$ cat src/rtl/alu_arbiter.sv
// alu_arbiter: round-robin/lockable two-requester sequencer that drives the accumulator ALU one cycle per command
module alu_arbiter #(
  parameter int W = 2,
  parameter int CW = 8
) (
  input  logic            clk,
  input  logic            rst,
  input  logic [1:0]      req_valid,
  output logic [1:0]      req_ready,
  input  logic [7:0]      req_op,
  input  logic [2*W-1:0]  req_a,
  input  logic [1:0]      req_lock,
  output logic [1:0]      rsp_valid,
  output logic [W-1:0]    rsp_data,
  output logic            rsp_err,
  output logic [3:0]      alu_opcode,
  output logic [W-1:0]    alu_a,
  input  logic [W-1:0]    alu_out,
  output logic            busy,
  output logic [CW-1:0]   issue_cnt
);
  typedef enum logic [1:0] {IDLE, ISSUE, RESP} state_t;
  state_t state, state_nx;
  logic last, locked, owner, id, sel, hs, legal;
  logic [3:0] op;
  logic [W-1:0] a;
  always_comb begin
    sel = locked ? owner : (&req_valid ? ~last : req_valid[1]);
    req_ready = (state == IDLE && req_valid[sel]) ? {sel, ~sel} : 2'b00;
    hs = |req_ready;
    op = sel ? req_op[7:4] : req_op[3:0];
    a = sel ? req_a[2*W-1:W] : req_a[W-1:0];
    legal = op == 4'b0000 || op == 4'b0001 || op == 4'b0101 || op == 4'b1001;
    state_nx = state == IDLE ? (hs ? (legal ? ISSUE : RESP) : IDLE) : state == ISSUE ? RESP : IDLE;
  end
  assign busy = state != IDLE;
  always_ff @(posedge clk or negedge rst) begin
    if (!rst) begin
      state <= IDLE;
      last <= 1'b1;
      locked <= 1'b0;
      owner <= 1'b0;
      id <= 1'b0;
      rsp_valid <= 2'b00;
      rsp_data <= '0;
      rsp_err <= 1'b0;
      alu_opcode <= 4'b0000;
      alu_a <= '0;
      issue_cnt <= '0;
    end else begin
      state <= state_nx;
      alu_opcode <= (hs && legal) ? op : 4'b0000;
      alu_a <= (hs && legal) ? a : '0;
      rsp_valid <= 2'b00;
      rsp_err <= 1'b0;
      if (hs) begin
        last <= sel;
        id <= sel;
        // only the owner can be granted while locked, so its lock bit alone decides
        locked <= req_lock[sel];
        owner <= sel;
        if (!legal) begin
          rsp_valid <= {sel, ~sel};
          rsp_err <= 1'b1;
          rsp_data <= '0;
        end
      end
      if (state == ISSUE) begin
        rsp_data <= alu_out;
        issue_cnt <= issue_cnt + CW'(1);
        rsp_valid <= {id, ~id};
      end
    end
  end
endmodule

$ cat config.mk
export PLATFORM = asap7
export DESIGN_NAME = alu_arbiter
export DESIGN_NICKNAME = d
export VERILOG_FILES = /design/src/rtl/alu_arbiter.sv
export SDC_FILE = /design/constraint.sdc
export NUM_CORES = 1
export LEC_CHECK = 0
export ABC_AREA = 1
export ABC_CLOCK_PERIOD_IN_PS = 330
export BUFFER_PORTS_ARGS = -buffer_cell BUFx2_ASAP7_75t_R
export CAP_MARGIN = 10
export CELL_PAD_IN_SITES_DETAIL_PLACEMENT = 0
export CELL_PAD_IN_SITES_GLOBAL_PLACEMENT = 2
export CORE_MARGIN = 2.5
export CORE_UTILIZATION = 32
export CORNER = TC
export DETAILED_ROUTE_END_ITERATION = 16
export GPL_TIMING_DRIVEN = 0
export PLACE_DENSITY = 0.75
export SETUP_SLACK_MARGIN = 10.0
export SYNTH_ARGS = -nofsm -noshare
export SYNTH_HDL_FRONTEND = slang
export SYNTH_SLANG_ARGS = --single-unit
$ cat constraint.sdc
# times in ps, capacitances in fF
create_clock -name clk -period 330 [get_ports clk]
set_input_delay 33 -clock clk [delete_from_list [all_inputs] [get_ports clk]]
set_output_delay 33 -clock clk [all_outputs]
set_load 0.5 [all_outputs]
-- After elaboration in Yosys (flattened, before gate mapping)
Index checks and enable logic that the tools add are counted.
- register bits: 24
- input port bits: 20
- output and inout bits: 22
- word-level logic and storage cells: 55
- $add $sub $neg: 1
- magnitude comparators: 1
- equal/unequal tests: 5
- multiplexer cells: 23
- bitwise gates (word level): 3
- reductions and logical operators: 12
- operator list (operator ; count):
    2-bit two-way mux ; 13
    8-bit by 1-bit adder with 8-bit output, second input constant ; 1
    1-bit two-way mux ; 8
    4-bit two-way mux ; 2
    4-bit by 1-bit equality test with 1-bit output, second input constant ; 1
    4-bit by 3-bit equality test with 1-bit output, second input constant ; 1
    4-bit equality test, second input constant ; 1
    4-bit zero test ; 1
    2-bit AND reduction ; 2
    2-bit nonzero test ; 2
    1-bit logical OR ; 3
    1-bit NOT ; 3
    2-bit by 1-bit equality test with 1-bit output, second input constant ; 1
    1-bit logical AND ; 2
    2-bit zero test ; 1
    1-bit by 2-bit < comparator with 1-bit output, second input constant ; 1
    2-bit by 1-bit != test with 1-bit output, second input constant ; 1
    2-bit OR reduction ; 1

-- Longest topological paths before layout
Gate-level depths: netlist (run 1).
- depth in word-level cells: 11
- depth in mapped cells: 10
- depth with buffers taken out: 10

-- Least setup slack after synthesis (run 1)
No wires, ideal clock.
- path type: flip-flop to flip-flop
- start point: register locked
- end point: register rsp_data[0]
- library setup time: 26.9 ps
- arrival: 254.1 ps
- data required time: 303.1 ps
- slack: 48.9 ps
- stages on the path, launching flop included: 9
- buffers on the path: 0
- clock period less this slack: 281.1 ps
- path through: DFFASRHQNx1 -> AND2x2 -> AOI21x1 -> NAND2x1 -> NAND2x1 -> AOI21x1 -> NOR2x2 -> OAI21x1 -> OAI21x1
- cells in the longest elaborated chain, start to end: 8
- elaborated cells between the ends (all ways): 18
- those cells by class: 4 x eq/ne; 5 x mux; 1 x bitwise; 8 x reduce/logical
- ends and longest elaborated chain (item ; RTL line ; text):
    start: declaration ; 24 ; logic last, locked, owner, id, sel, hs, legal;
    start signal: assignment ; 60 ; locked <= req_lock[sel];
    1-bit two-way mux * ; 28 ; sel = locked ? owner : (&req_valid ? ~last : req_valid[1]);
    4-bit two-way mux / 1-bit two-way mux (equally long branches) ; 31, 29 ;
    4-bit by 1-bit equality test with 1-bit output, or another cell as far along ; 33 ; legal = op == 4'b0000 || op == 4'b0001 || op == 4'b0101 || op == 4'b1001;
    1-bit logical OR / 1-bit logical AND (equally long branches) ; 33, 29 ;
    1-bit logical OR / 2-bit two-way mux (equally long branches) ; 33, 29 ;
    1-bit logical OR / 2-bit OR reduction (equally long branches) ; 33, 30 ;
    2-bit by 1-bit != test with 1-bit output (no line) / 2-bit nonzero test (equally long branches) ; - ;
    2-bit AND reduction (no line) * ; - ;
    end signal: assignment ; 69 ; rsp_data <= alu_out;
    end: declaration ; 14 ; output logic [W-1:0] rsp_data,
Every way passes the cells marked *; elsewhere a longest branch is shown, timed or not. The select of a mux whose other input is x is not followed.
A chain may end at the register's enable or synchronous reset.

-- Worst setup path after layout (run 1)
- start point: register state[1]
- end point: register issue_cnt[7]
- cells in the longest elaborated chain, start to end: 1
- ends and longest elaborated chain (item ; RTL line ; text):
    start: declaration ; 23 ; state_t state, state_nx;
    start signal: assignment ; 51 ; state <= state_nx;
    2-bit by 1-bit equality test with 1-bit output ; 68 ; if (state == ISSUE) begin
    end signal: assignment ; 70 ; issue_cnt <= issue_cnt + CW'(1);
    end: declaration ; 20 ; output logic [CW-1:0] issue_cnt
No other way between the ends.

==> results.md, run 1 <==
Clocking:
- The clock-pin slew on the worst setup and hold paths is 38 ps.
- The clock tree from TritonCTS is done.
- For the worst-skew pair, the clock arrives at the later sink with an insertion delay of 49 ps.
- The root buffer cell is BUFx2_ASAP7_75t_R.
- Counting along the longest clock path gives a buffer depth of 2.
- The level count of the clock H-tree is 1.
- The number of clock buffers inserted by TritonCTS is 3.
- The total clock sinks is 23.
- The number of cells upsized or downsized after cts is 0.

Detailed routing:
- The routed wire length on M4 is 35 um.
- The via count is 1178.
- The post-detailed-route count of antenna-violating nets is 0.
- After the first detailed-routing iteration, the DRC count stood at 14.
- The M3 wirelength from detailed routing is 166 um.
- The first-pass iteration count of the detailed router is 2.
- In the routed design, unresolved DRC markers number 0.
- After detailed routing, the average wire length per cell comes to 1.459 um.
- The routed design has 372 um of wire.
- After detailed routing, the number of vias per cell comes to 4.620.
- The wire length the detailed router placed on M2 is 130 um.

Timing:
- Clock skew on the completed layout was measured at 4.895 ps.
- The transition at the pin with the smallest max-transition slack is 100.5 ps.
- The number of pins exceeding their max-slew limit in the final report is 0.
- After routing, the total negative slack on setup checks comes to 0 ps.
- For the finished layout, the period the worst path requires is 299.2 ps.
- Setup repair after global routing left no endpoint under its margin.
- The final cycle utilization of the critical path is 90.66%.
- The fmax is 3343 MHz.
- The count of final setup violators is 0.
- In this run the tightest slew margin relative to its limit is 68.59%.
- The number of endpoints with negative hold slack in the final report was 0.

Die:
- The total area inside the core boundary comes to 51.55 sq um.
- The number of top-level design ports is 42.
- The initial core utilization is 34.08%.
- In this run the core area contains 26 standard-cell rows.
- The die is 12.41 um tall.
- The overall die area is 154.0 sq um.
- The die is 12.41 um wide.

Worst setup path:
- The category of the worst setup path capture point is a flop.
- The maximum fanout along the worst path is 5.
- The start-to-end type of the worst setup path is reg -> reg.
- Data on the critical path arrives at its endpoint at 332 ps.
- The data required time at the worst endpoint is 363 ps.
- The startpoint kind of the worst setup timing path is a flop.

Final layout:
- From synthesis to final layout, the design area changed by 36.10%.
- The filler cell count is 306.
- In the final layout, the multi-input gates occupy 7.144 sq um.
- 0 antenna diodes ended up in the layout.
- At the end of the flow, the number of nets in the layout was 224.
- Summing all flip-flop and latch instances after layout gives 8.719 sq um.
- After the flow finishes, the layout carries non-filler instances totaling 255.
- The share of cells above drive strength 1 is 36.45%.
- The finished layout cell area is 23.91 sq um.

GRT:
- The first global-routing pass estimated 605 um of wire.
- The via count of the first global-routing pass is 1215.
- The all-layer global routing usage is 3.144%.
- The pin count of the biggest net entering global routing is 24.
- For this run the aggregate overflow at the end of global routing stands at 0.

Pwr:
- For this design the static power due to leakage is 0.01593 uW.
- The worst supply voltage drop on vdd is 0.002118 V.
- Dividing total power by cell area gives a power density of 13740 nW/um^2.
- The total power draw is 328.5 uW.

Placed design:
- The final RePlAce weighted congestion is 0.4972.
- Input and output buffers added on the ports amount to 40.
- The post-DP HPWL is 319.1 um.
- The placement-stage cell area is 22.96 sq um.
- In this run, placement finished with an instance count of 243.

Yosys:
- The synthesized cell area is 17.57 sq um.
- The share of the synthesized area in the top cell type is 49.63%.
- After synthesis, the cell types taking the most area are DFFASRHQNx1_ASAP7_75t_R 50%, NAND2x1_ASAP7_75t_R 10%, INVx1_ASAP7_75t_R 8.0%, XOR2x2_ASAP7_75t_R 7.3%, AO21x1_ASAP7_75t_R 4.0%.
- The netlist uses 21 different library cells.
- The mean post-synth cell area is 0.1362 sq um.
- Sequential elements use 49.63% of the synthesized area.
- The cell count after synthesis came out at 129.
- The synthesized design contains 23 register bits.
- The yosys synthesis warning count is 1.
- The biggest area contributor in the post-synthesis netlist is DFFASRHQNx1_ASAP7_75t_R.

Run status:
- The flow ran to the end, and the final reports show no timing, DRC or antenna violations.

Job:
- Across the run, the number of max-cap violations was 0.

Hold path:
- The worst hold path belongs to the class in -> async.
worst max-delay path, stage by stage (launching register included):
cell,delay [ps]
DFFASRHQNx1_ASAP7_75t_R,72
INVx1_ASAP7_75t_R,16
NOR2x1_ASAP7_75t_R,27
NAND2x1_ASAP7_75t_R,27
NOR2x1_ASAP7_75t_R,20
NAND2x1_ASAP7_75t_R,22
NOR2x1_ASAP7_75t_R,19
NAND2x1_ASAP7_75t_R,21
NOR2x1_ASAP7_75t_R,19
NAND2x1_ASAP7_75t_R,16
XOR2x2_ASAP7_75t_R,24
per-stage QoR:
| stage | hold slack, ps | setup slack (ps) | util (%) |
|---|---|---|---|
| after floorplan | 6.332 | 48.92 | - |
| after global placement | 52.77 | 20.87 | 44.54 |
| after detailed placement | 52.94 | 20.65 | 44.54 |
| after CTS | 7.452 | 22.13 | 46.21 |
| after global routing | 6.994 | 16.22 | 46.38 |
| final | 6.810 | 30.83 | 46.38 |
sequential cells by signal, summed over array words and instances, names as in the netlist:
| register | flops |
|---|---|
| last | 1 |
| locked | 1 |
| state | 2 |
| alu_opcode | 3 |
| rsp_data | 2 |
| issue_cnt | 8 |
| rsp_err | 1 |
| owner | 1 |
| rsp_valid | 2 |
| alu_a | 2 |
power by group:
group          switching, uW  internal (uW)  total (uW)
logic                   93.7           83.3         177
registers               16.6           98.1         115
clock network           24.3           12.4        36.7
synthesized netlist by cell type:
cell and number:
NOR2x1_ASAP7_75t_R 8, INVx1_ASAP7_75t_R 32, XOR2x2_ASAP7_75t_R 8, NAND2x1_ASAP7_75t_R 20, DFFASRHQNx1_ASAP7_75t_R 23, TIELOx1_ASAP7_75t_R 1, NOR2x2_ASAP7_75t_R 2, AND4x1_ASAP7_75t_R 1
AO21x1_ASAP7_75t_R 8, AND2x2_ASAP7_75t_R 5, AOI21x1_ASAP7_75t_R 3, AO21x2_ASAP7_75t_R 1, TIEHIx1_ASAP7_75t_R 1, AND2x4_ASAP7_75t_R 1, BUFx2_ASAP7_75t_R 1, AND4x2_ASAP7_75t_R 1
NAND2x2_ASAP7_75t_R 1, AND3x1_ASAP7_75t_R 5, INVx2_ASAP7_75t_R 1, OAI21x1_ASAP7_75t_R 5, INVx4_ASAP7_75t_R 1
final timing paths:
path                             startpoint             to  slack (ps)  cells past startpoint
worst max-delay path               state[1]   issue_cnt[7]          31                     10
worst min-delay path                    rst   issue_cnt[5]           7                      2
worst max register to register     state[1]   issue_cnt[7]          31                     10
worst min register to register  rsp_data[1]    rsp_data[1]          55                      1
max in group asynchronous               rst           last         267                      2
min in group clk                  req_op[7]  alu_opcode[3]          14                      4
kinds of logic after synthesis:
kind of cell | after synthesis | share of synthesized area [%]
and+or+nand+nor | 44 | 23.49
buffers and inverters | 35 | 9.212
DFF | 23 | 49.63
AOI/OAI and AO/OA | 17 | 9.876
xor gates and xnor gates | 8 | 7.303
other | 2 | 0.4979
cell usage in the layout, fill, tap and decap left out:
master and count:
AND2x2_ASAP7_75t_R 5, AND2x4_ASAP7_75t_R 1, AND3x1_ASAP7_75t_R 5, AND4x1_ASAP7_75t_R 1, AND4x2_ASAP7_75t_R 1, AO21x1_ASAP7_75t_R 8
AO21x2_ASAP7_75t_R 1, AOI21x1_ASAP7_75t_R 3, BUFx2_ASAP7_75t_R 48, BUFx3_ASAP7_75t_R 5, DFFASRHQNx1_ASAP7_75t_R 23, INVx1_ASAP7_75t_R 32
INVx2_ASAP7_75t_R 1, INVx4_ASAP7_75t_R 1, NAND2x1_ASAP7_75t_R 20, NAND2x2_ASAP7_75t_R 1, NOR2x1_ASAP7_75t_R 8, NOR2x2_ASAP7_75t_R 2
OAI21x1_ASAP7_75t_R 5, TIEHIx1_ASAP7_75t_R 23, TIELOx1_ASAP7_75t_R 1, XOR2x2_ASAP7_75t_R 8
area by class of cell:
type                       count  area share [%]
buffer                         1          0.3049
clock buffer                   4           1.220
inverter                      34           6.463
multi-input combinational     69           29.88
sequential                    23           36.46
tap                           52           6.341
tie                           24           4.390
timing repair buffer          48           14.94
metal layers:
metal	GRT usage [%]	share of wire (%)	vias to the layer above
M7	0	0	-
M4	1.807	9.4	28
M1	-	-	499
M5	2.005	10	2
M3	5.873	45	54
M6	0	0	0
M2	5.836	35	595
timing repair:
item / CTS / global route
endpoints found under the hold margin: 24 / 0
pin swaps: 1 / 0
setup endpoints to repair: 1 / 1
hold buffers: 3 / 0
setup buffers: 4 / 1
(Power assumes the default switching activity.)
==> run 2: changes to the inputs <==
--- a/config.mk
+++ b/config.mk
@@ -11,6 +11,7 @@
 export CAP_MARGIN = 10
 export CELL_PAD_IN_SITES_DETAIL_PLACEMENT = 0
 export CELL_PAD_IN_SITES_GLOBAL_PLACEMENT = 2
+export CORE_ASPECT_RATIO = 1.25
 export CORE_MARGIN = 2.5
 export CORE_UTILIZATION = 32
 export CORNER = TC
==> results.md, run 2 (synthesized netlist as in run 1, its figures left out) <==
Run status:
- Run status: finished, final reports clean (unchanged).

Timing:
- Setup repair after global routing missed its margin: false (unchanged).
- The fmax was 3262 MHz (was 3343 MHz).
- The final cycle utilization of the critical path is 92.88% (was 90.66%).
- The count of final setup violators is 0 (unchanged).
- The number of pins exceeding their max-slew limit in the final report was 0 (unchanged).
- The number of endpoints with negative hold slack in the final report is 0 (unchanged).
- The total negative slack is 0 ps (unchanged).
- The worst-case headroom to the max-slew limit is 67.12% (was 68.59%).
- The transition at the pin with the smallest max-transition slack is 105.2 ps (was 100.5 ps).
- The post-route minimum period came to 306.5 ps (was 299.2 ps).
- The worst clock skew is 4.108 ps (was 4.895 ps).
- The worst setup margin is 23.48 ps (was 30.83 ps).

Die:
- The floorplan row count is 29 (was 26).
- The vertical extent of the die was 13.28 um (was 12.41 um).
- The area of the core is 51.58 sq um (was 51.55 sq um).
- The number of top-level design ports was 42 (unchanged).
- The initial core utilization is 34.06% (was 34.08%).
- The overall die area came to 154.5 sq um (was 154.0 sq um).
- The horizontal die dimension is 11.63 um (was 12.41 um).

Final layout:
- Top flop regs: issue_cnt: 8 flops, alu_opcode: 3 flops (unchanged).
- The non-filler instance count after layout is 263 (was 255).
- The layout overhead on the synthesized area is 38.09% (was 36.10%).
- The flip-flop count of the largest register after layout is 8 (unchanged).
- The top register by number of flip-flops is issue_cnt (unchanged).
- Highest-count cells in the layout ignoring fill and taps: 48 x BUFx2_ASAP7_75t_R, 32 x INVx1_ASAP7_75t_R, 23 x DFFASRHQNx1_ASAP7_75t_R, 23 x TIEHIx1_ASAP7_75t_R, 20 x NAND2x1_ASAP7_75t_R (unchanged).
- The number of nets at the end of the flow came to 226 (was 224).
- The share of cells above drive strength 1 was 37.07% (was 36.45%).
- The most common library cell in the layout ignoring fill and taps is BUFx2_ASAP7_75t_R (unchanged).
- The finished layout cell area is 24.26 sq um (was 23.91 sq um).
- The number of antenna cells inserted is 0 (unchanged).

Clocking:
- The clock tree from TritonCTS is done (unchanged).
- The clock-pin slew on the worst setup and hold paths is 37 ps (was 38 ps).
- The number of clock buffers inserted by TritonCTS is 3 (unchanged).
- The total clock sinks was 23 (unchanged).
- The level count of the clock H-tree is 1 (unchanged).
- The buffer levels on the longest clock path is 2 (unchanged).
- The clock latency reported for the late side of the worst-skew pair is 48 ps (was 49 ps).
- The root buffer cell is BUFx2_ASAP7_75t_R (unchanged).

GRT:
- The pin count of the biggest net entering global routing was 24 (unchanged).
- The via count of the first global-routing pass is 1198 (was 1215).
- The global-route wire length before repair was 600 um (was 605 um).
- The all-layer global routing usage is 3.041% (was 3.144%).
- The global-route congestion overflow total was 0 (unchanged).

Job:
- The count of maximum capacitance violations is 0 (unchanged).

Pwr:
- The switching share of power is 40.53% (was 40.98%).
- The sequential share of power is 34.4% (was 34.9%).
- The static power due to leakage is 0.01615 uW (was 0.01593 uW).
- The worst supply voltage drop on vdd came to 0.002722 V (was 0.002118 V).
- The switching power was 134.9 uW (was 134.6 uW).
- The power per cell area is 13720 nW/um^2 (was 13740 nW/um^2).
- The proportion of power drawn by the clock network was 10.8% (was 11.2%).
- The share of power burned in combinational logic is 54.8% (was 53.9%).
- The internal cell power is 198.0 uW (was 193.9 uW).

Detailed routing:
- The routed wire length on M4 is 38 um (was 35 um).
- The post-detailed-route count of antenna-violating nets is 0 (unchanged).
- The total length of routed wires is 376 um (was 372 um).
- The M3 wirelength from detailed routing was 160 um (was 166 um).
- The via count is 1167 (was 1178).
- The number of design-rule violations left by the first detailed-router iteration is 32 (was 14).
- The average detailed-routed wire length per instance is 1.430 um (was 1.459 um).
- The DRC violation count after routing is 0 (unchanged).
- The wire length the detailed router placed on M2 is 148 um (was 130 um).
- The first-pass iteration count of the detailed router came to 4 (was 2).
- The post-detailed-route via-to-cell ratio is 4.437 (was 4.620).

Placed design:
- The count of input and output buffers is 40 (unchanged).
- The pre-CTS setup slack was 16.02 ps (was 20.65 ps).
- The post-DP HPWL is 309 um (was 319.1 um).
- The placed instance count is 249 (was 243).
- The final RePlAce weighted congestion is 0.5122 (was 0.4972).
- The placement-stage cell area is 23.14 sq um (was 22.96 sq um).

Hold path:
- The worst min-delay path category is in -> async (unchanged).

Worst setup path:
- The category of the worst setup path capture point was a flop (unchanged).
- The data required time at the worst endpoint is 362 ps (was 363 ps).
- The startpoint kind of the worst setup timing path is a flop (unchanged).
- The start-to-end type of the worst setup path is reg -> reg (unchanged).
- The maximum fanout along the worst path is 9 (was 5).
- The most numerous cell type found on the critical path is NAND2x1_ASAP7_75t_R.
- The largest stage delay on the critical path is 77 ps (was 72 ps).
- Critical Path, Cell by Cell: BUFx3, NAND2x1, OAI21x1, NAND2x1, NAND2x1, AOI21x1, NOR2x2, AND4x2 (was INVx1, NOR2x1, NAND2x1, NOR2x1, NAND2x1, NOR2x1, NAND2x1, NOR2x1, NAND2x1, XOR2x2).
- The slowest stage cell on the critical path is DFFASRHQNx1_ASAP7_75t_R (unchanged).
- The endpoint arrival time on the critical path was 338 ps (was 332 ps).
## run 2: cell count changes in the layout (fill, tap and decap cells not counted), sizes merged
cell | previous run | this run
BUF | 53 | 55
## run 2: what timing repair did
| action | CTS | global route |
|---|---|---|
| gates resized for setup | 0 | 0 |
| cloned | 0 | 0 |
| endpoints found under the hold margin | 24 | 0 |
| setup buffers | 5 | 2 |
| pin swaps | 1 | 1 |
| hold buffers | 3 | 0 |
| endpoints found under the setup margin | 2 | 6 |
## run 2: worst max-delay path: cells and delay by family (launching register included)
kind | cells | cell delay [ps]
simple gates | 5 | 121
compound gates | 2 | 62
flops | 1 | 77
buf+inv | 1 | 28
## run 2: final timing paths
path / slack (ps) / cells past startpoint / end / from
min in group clk: 14 / 3 / alu_a[0] / req_a[0]
hold reg to reg: 54 / 1 / rsp_data[1] / rsp_data[1]
hold / removal: 7 / 2 / issue_cnt[6] / rst
max in group asynchronous: 266 / 2 / last / rst
setup reg to reg: 23 / 8 / alu_opcode[2] / locked
setup / recovery: 23 / 8 / alu_opcode[2] / locked
## run 2: power by group through the flow
stage,Clock [uW],Combinational [uW],Sequential [uW]
finish,36.0,182,115
global route,40.2,197,116
CTS,37.9,183,115
detailed placement,0,167,118
global placement,0,165,118
floorplan,0,121,117
## run 2: final cells by class
type                    count  area, sq um
fillers                   299        27.32
flip-flops and latches     23        8.719
multi-input cells          69        7.144
repair buffers             50        3.747
well taps                  58        1.691
inverters                  34        1.545
tie cells                  24        1.050
clock buffers               4       0.2916
plain buffers               1      0.07290
## run 2: metal layers
metal	vias up	global-route usage, %	part of all wire (%)
M3	51	5.239	43
M4	19	1.518	10
M1	503	-	-
M7	-	0	0
M6	0	0	0
M5	0	2.128	7.7
M2	594	6.196	39
## run 2: per-stage QoR
step                hold WS [ps]  power (uW)  utilization (%)
finish                     7.356       333.0            47.03
detailed placement         53.79       285.5            44.86
CTS                        8.431       335.3            46.69
global placement           52.77       283.4            44.86
floorplan                  6.332       237.8                -
global route               6.311       353.6            47.03
==> run 3: changes to the inputs <==
--- a/config.mk
+++ b/config.mk
@@ -12,7 +12,7 @@
 export CELL_PAD_IN_SITES_DETAIL_PLACEMENT = 0
 export CELL_PAD_IN_SITES_GLOBAL_PLACEMENT = 2
 export CORE_ASPECT_RATIO = 1.25
-export CORE_MARGIN = 2.5
+export CORE_MARGIN = 2
 export CORE_UTILIZATION = 32
 export CORNER = TC
 export DETAILED_ROUTE_END_ITERATION = 16
==> results.md, run 3 (synthesized netlist as in run 1, its figures left out) <==
Run status:
- Run status: finished, final reports clean (unchanged).

Pwr:
- The sequential share of power is 33.4% (was 34.4%).
- The proportion of power drawn by the clock network came to 13.8% (was 10.8%).
- The share of power burned in combinational logic is 52.8% (was 54.8%).
- The static power due to leakage is 0.01645 uW (was 0.01615 uW).
- The power per cell area is 14090 nW/um^2 (was 13720 nW/um^2).
- The switching share of power came to 39.84% (was 40.53%).
- The worst supply voltage drop on vdd came to 0.002419 V (was 0.002722 V).
- The switching power is 137.5 uW (was 134.9 uW).
- The internal cell power is 207.6 uW (was 198.0 uW).

Final layout:
- The top register by number of flip-flops is issue_cnt (unchanged).
- Top flop regs: issue_cnt: 8 flops, alu_opcode: 3 flops (unchanged).
- The utilization after layout is 46.25% (was 47.03%).
- The number of antenna cells inserted is 0 (unchanged).
- The filler cell count is 287 (was 299).
- The number of nets at the end of the flow came to 225 (was 226).
- The non-filler instance count after layout is 264 (was 263).
- The share of cells above drive strength 1 is 37.25% (was 37.07%).
- The flip-flop count of the largest register after layout is 8 (unchanged).
- The most common library cell in the layout ignoring fill and taps is BUFx2_ASAP7_75t_R (unchanged).
- The layout overhead on the synthesized area is 39.34% (was 38.09%).
- Highest-count cells in the layout ignoring fill and taps: 47 x BUFx2_ASAP7_75t_R, 32 x INVx1_ASAP7_75t_R, 23 x DFFASRHQNx1_ASAP7_75t_R, 23 x TIEHIx1_ASAP7_75t_R, 20 x NAND2x1_ASAP7_75t_R (was 48 x BUFx2_ASAP7_75t_R, 32 x INVx1_ASAP7_75t_R, 23 x DFFASRHQNx1_ASAP7_75t_R, 23 x TIEHIx1_ASAP7_75t_R, 20 x NAND2x1_ASAP7_75t_R).

Worst setup path:
- The beginning of the critical path was locked (unchanged).
- The slowest stage cell on the critical path is DFFASRHQNx1_ASAP7_75t_R (unchanged).
- The beginning of the worst register-to-register path is locked (unchanged).
- The slack of the worst reg-to-reg path came to 24 ps (was 23 ps).
- The most frequent cell on the critical path is NAND2x1_ASAP7_75t_R (unchanged).
- Critical Path, Cell by Cell: BUFx3, NAND2x1, OAI21x1, NAND2x2, NAND2x1, AOI21x1, NOR2x2, AND4x2 (was BUFx3, NAND2x1, OAI21x1, NAND2x1, NAND2x1, AOI21x1, NOR2x2, AND4x2).
- The startpoint kind of the worst setup timing path is a flop (unchanged).
- The reg-to-reg critical path endpoint is alu_opcode[2] (unchanged).
- The category of the worst setup path capture point is a flop (unchanged).
- The largest stage delay on the critical path is 77 ps (about the same).
- The endpoint arrival time on the critical path is 339 ps (was 338 ps).
- The number of buffer and inverter stages on the critical path came to 1 (unchanged).
- The maximum fanout along the worst path came to 9 (unchanged).
- The start-to-end type of the worst setup path is reg -> reg (unchanged).
- The depth of the most critical reg-to-reg path is 8 (unchanged).
- The kind of cell with the highest combined delay on the critical path was simple AND/OR/NAND/NOR gates (unchanged).
- The data required time at the worst endpoint is 362 ps (about the same).

Timing:
- The count of final setup violators is 0 (unchanged).
- Setup repair after global routing missed its margin: false (unchanged).
- The worst-case headroom to the max-slew limit is 67.39% (was 67.12%).
- The smallest hold slack came to 3.560 ps (was 7.356 ps).
- The number of pins exceeding their max-slew limit in the final report is 0 (unchanged).
- The post-route minimum period is 306.5 ps (about the same).
- The fmax is 3263 MHz (was 3262 MHz).
- The transition at the pin with the smallest max-transition slack is 104.4 ps (was 105.2 ps).
- The number of endpoints with negative hold slack in the final report is 0 (unchanged).
- The final cycle utilization of the critical path came to 92.88% (about the same).
- The total negative slack is 0 ps (unchanged).
- The worst clock skew is 6.031 ps (was 4.108 ps).

GRT:
- The all-layer global routing usage came to 3.510% (was 3.041%).
- The pin count of the biggest net entering global routing is 24 (unchanged).
- The global-route congestion overflow total is 0 (unchanged).
- The via count of the first global-routing pass is 1266 (was 1198).
- The global-route wire length before repair is 584 um (was 600 um).

Placed design:
- The post-DP HPWL came to 297.9 um (was 309 um).
- The final RePlAce weighted congestion came to 0.5171 (was 0.5122).
- The placed instance count came to 251 (was 249).
- The count of input and output buffers came to 40 (unchanged).

Detailed routing:
- The number of design-rule violations left by the first detailed-router iteration was 5 (was 32).
- The DRC violation count after routing is 0 (unchanged).
- The post-detailed-route via-to-cell ratio is 4.629 (was 4.437).
- The average detailed-routed wire length per instance is 1.337 um (was 1.430 um).
- The total length of routed wires is 353 um (was 376 um).
- The post-detailed-route count of antenna-violating nets is 0 (unchanged).
- The first-pass iteration count of the detailed router is 3 (was 4).
- The via count is 1222 (was 1167).

Clocking:
- The root buffer cell is BUFx2_ASAP7_75t_R (unchanged).
- The number of clock buffers inserted by TritonCTS is 3 (unchanged).
- The clock latency reported for the late side of the worst-skew pair came to 50 ps (was 48 ps).
- The buffer levels on the longest clock path is 2 (unchanged).
- The total clock sinks is 23 (unchanged).
- The clock tree from TritonCTS was done (unchanged).
- The level count of the clock H-tree is 1 (unchanged).
- The clock-pin slew on the worst setup and hold paths is 41 ps (was 37 ps).

Die:
- The horizontal die dimension is 10.63 um (was 11.63 um).
- The number of top-level design ports was 42 (unchanged).
- The area of the core came to 52.93 sq um (was 51.58 sq um).
- The overall die area is 130.5 sq um (was 154.5 sq um).
- The floorplan row count is 30 (was 29).
- The initial core utilization came to 33.20% (was 34.06%).
- The vertical extent of the die was 12.28 um (was 13.28 um).

Hold path:
- The worst min-delay path category is in -> async (unchanged).

Job:
- The count of maximum capacitance violations is 0 (unchanged).
-- run 3: power by group through the flow --
stage	registers, uW	logic [uW]	clock network [uW]
after floorplan	117	121	0
after global placement	118	163	0
after detailed placement	118	165	0
after CTS	115	178	48.7
after global routing	116	195	51.0
final	115	182	47.5
-- run 3: area by class of cell --
cell class | count | area, sq um | share of cell area, %
plain buffers | 1 | 0.07290 | 0.2978
clock buffers | 4 | 0.4228 | 1.727
inverters | 34 | 1.545 | 6.313
multi-input cells | 69 | 7.203 | 29.42
flip-flops and latches | 23 | 8.719 | 35.62
well taps | 60 | 1.750 | 7.147
tie cells | 24 | 1.050 | 4.288
repair buffers | 49 | 3.718 | 15.19
-- run 3: worst max-delay path by stage --
stage | cells after the start | end
global route | 8 | alu_opcode[2]
floorplan | 8 | rsp_data[0]
global placement | 6 | req_ready[1]
finish | 8 | alu_opcode[2]
CTS | 8 | alu_opcode[2]
detailed placement | 6 | req_ready[1]
-- run 3: repair_timing --
item	4_1_cts	5_1_grt
hold buffers	3	0
hold endpoints to repair	24	0
pin swaps	1	1
gates resized for setup	0	1
setup buffers	3	3
endpoints found under the setup margin	2	4
-- run 3: metal layers --
| metal | GRT usage [%] | vias to the layer above | wire length [um] |
|---|---|---|---|
| M1 | - | 501 | - |
| M3 | 7.074 | 51 | 171 |
| M2 | 6.510 | 645 | 124 |
| M7 | 0 | - | 0 |
| M6 | 0 | 0 | 0 |
| M5 | 2.398 | 0 | 30 |
| M4 | 1.215 | 25 | 27 |
-- run 3: through the flow --
step                setup slack, ps  cell area, sq um  total power, uW
finish                        23.51             24.48            345.0
global route                  10.90             24.48            362.5
CTS                           14.53             24.16            341.3
detailed placement            21.95             23.20            283.9
global placement              22.84             23.20            281.8
floorplan                     48.92             18.53            237.8
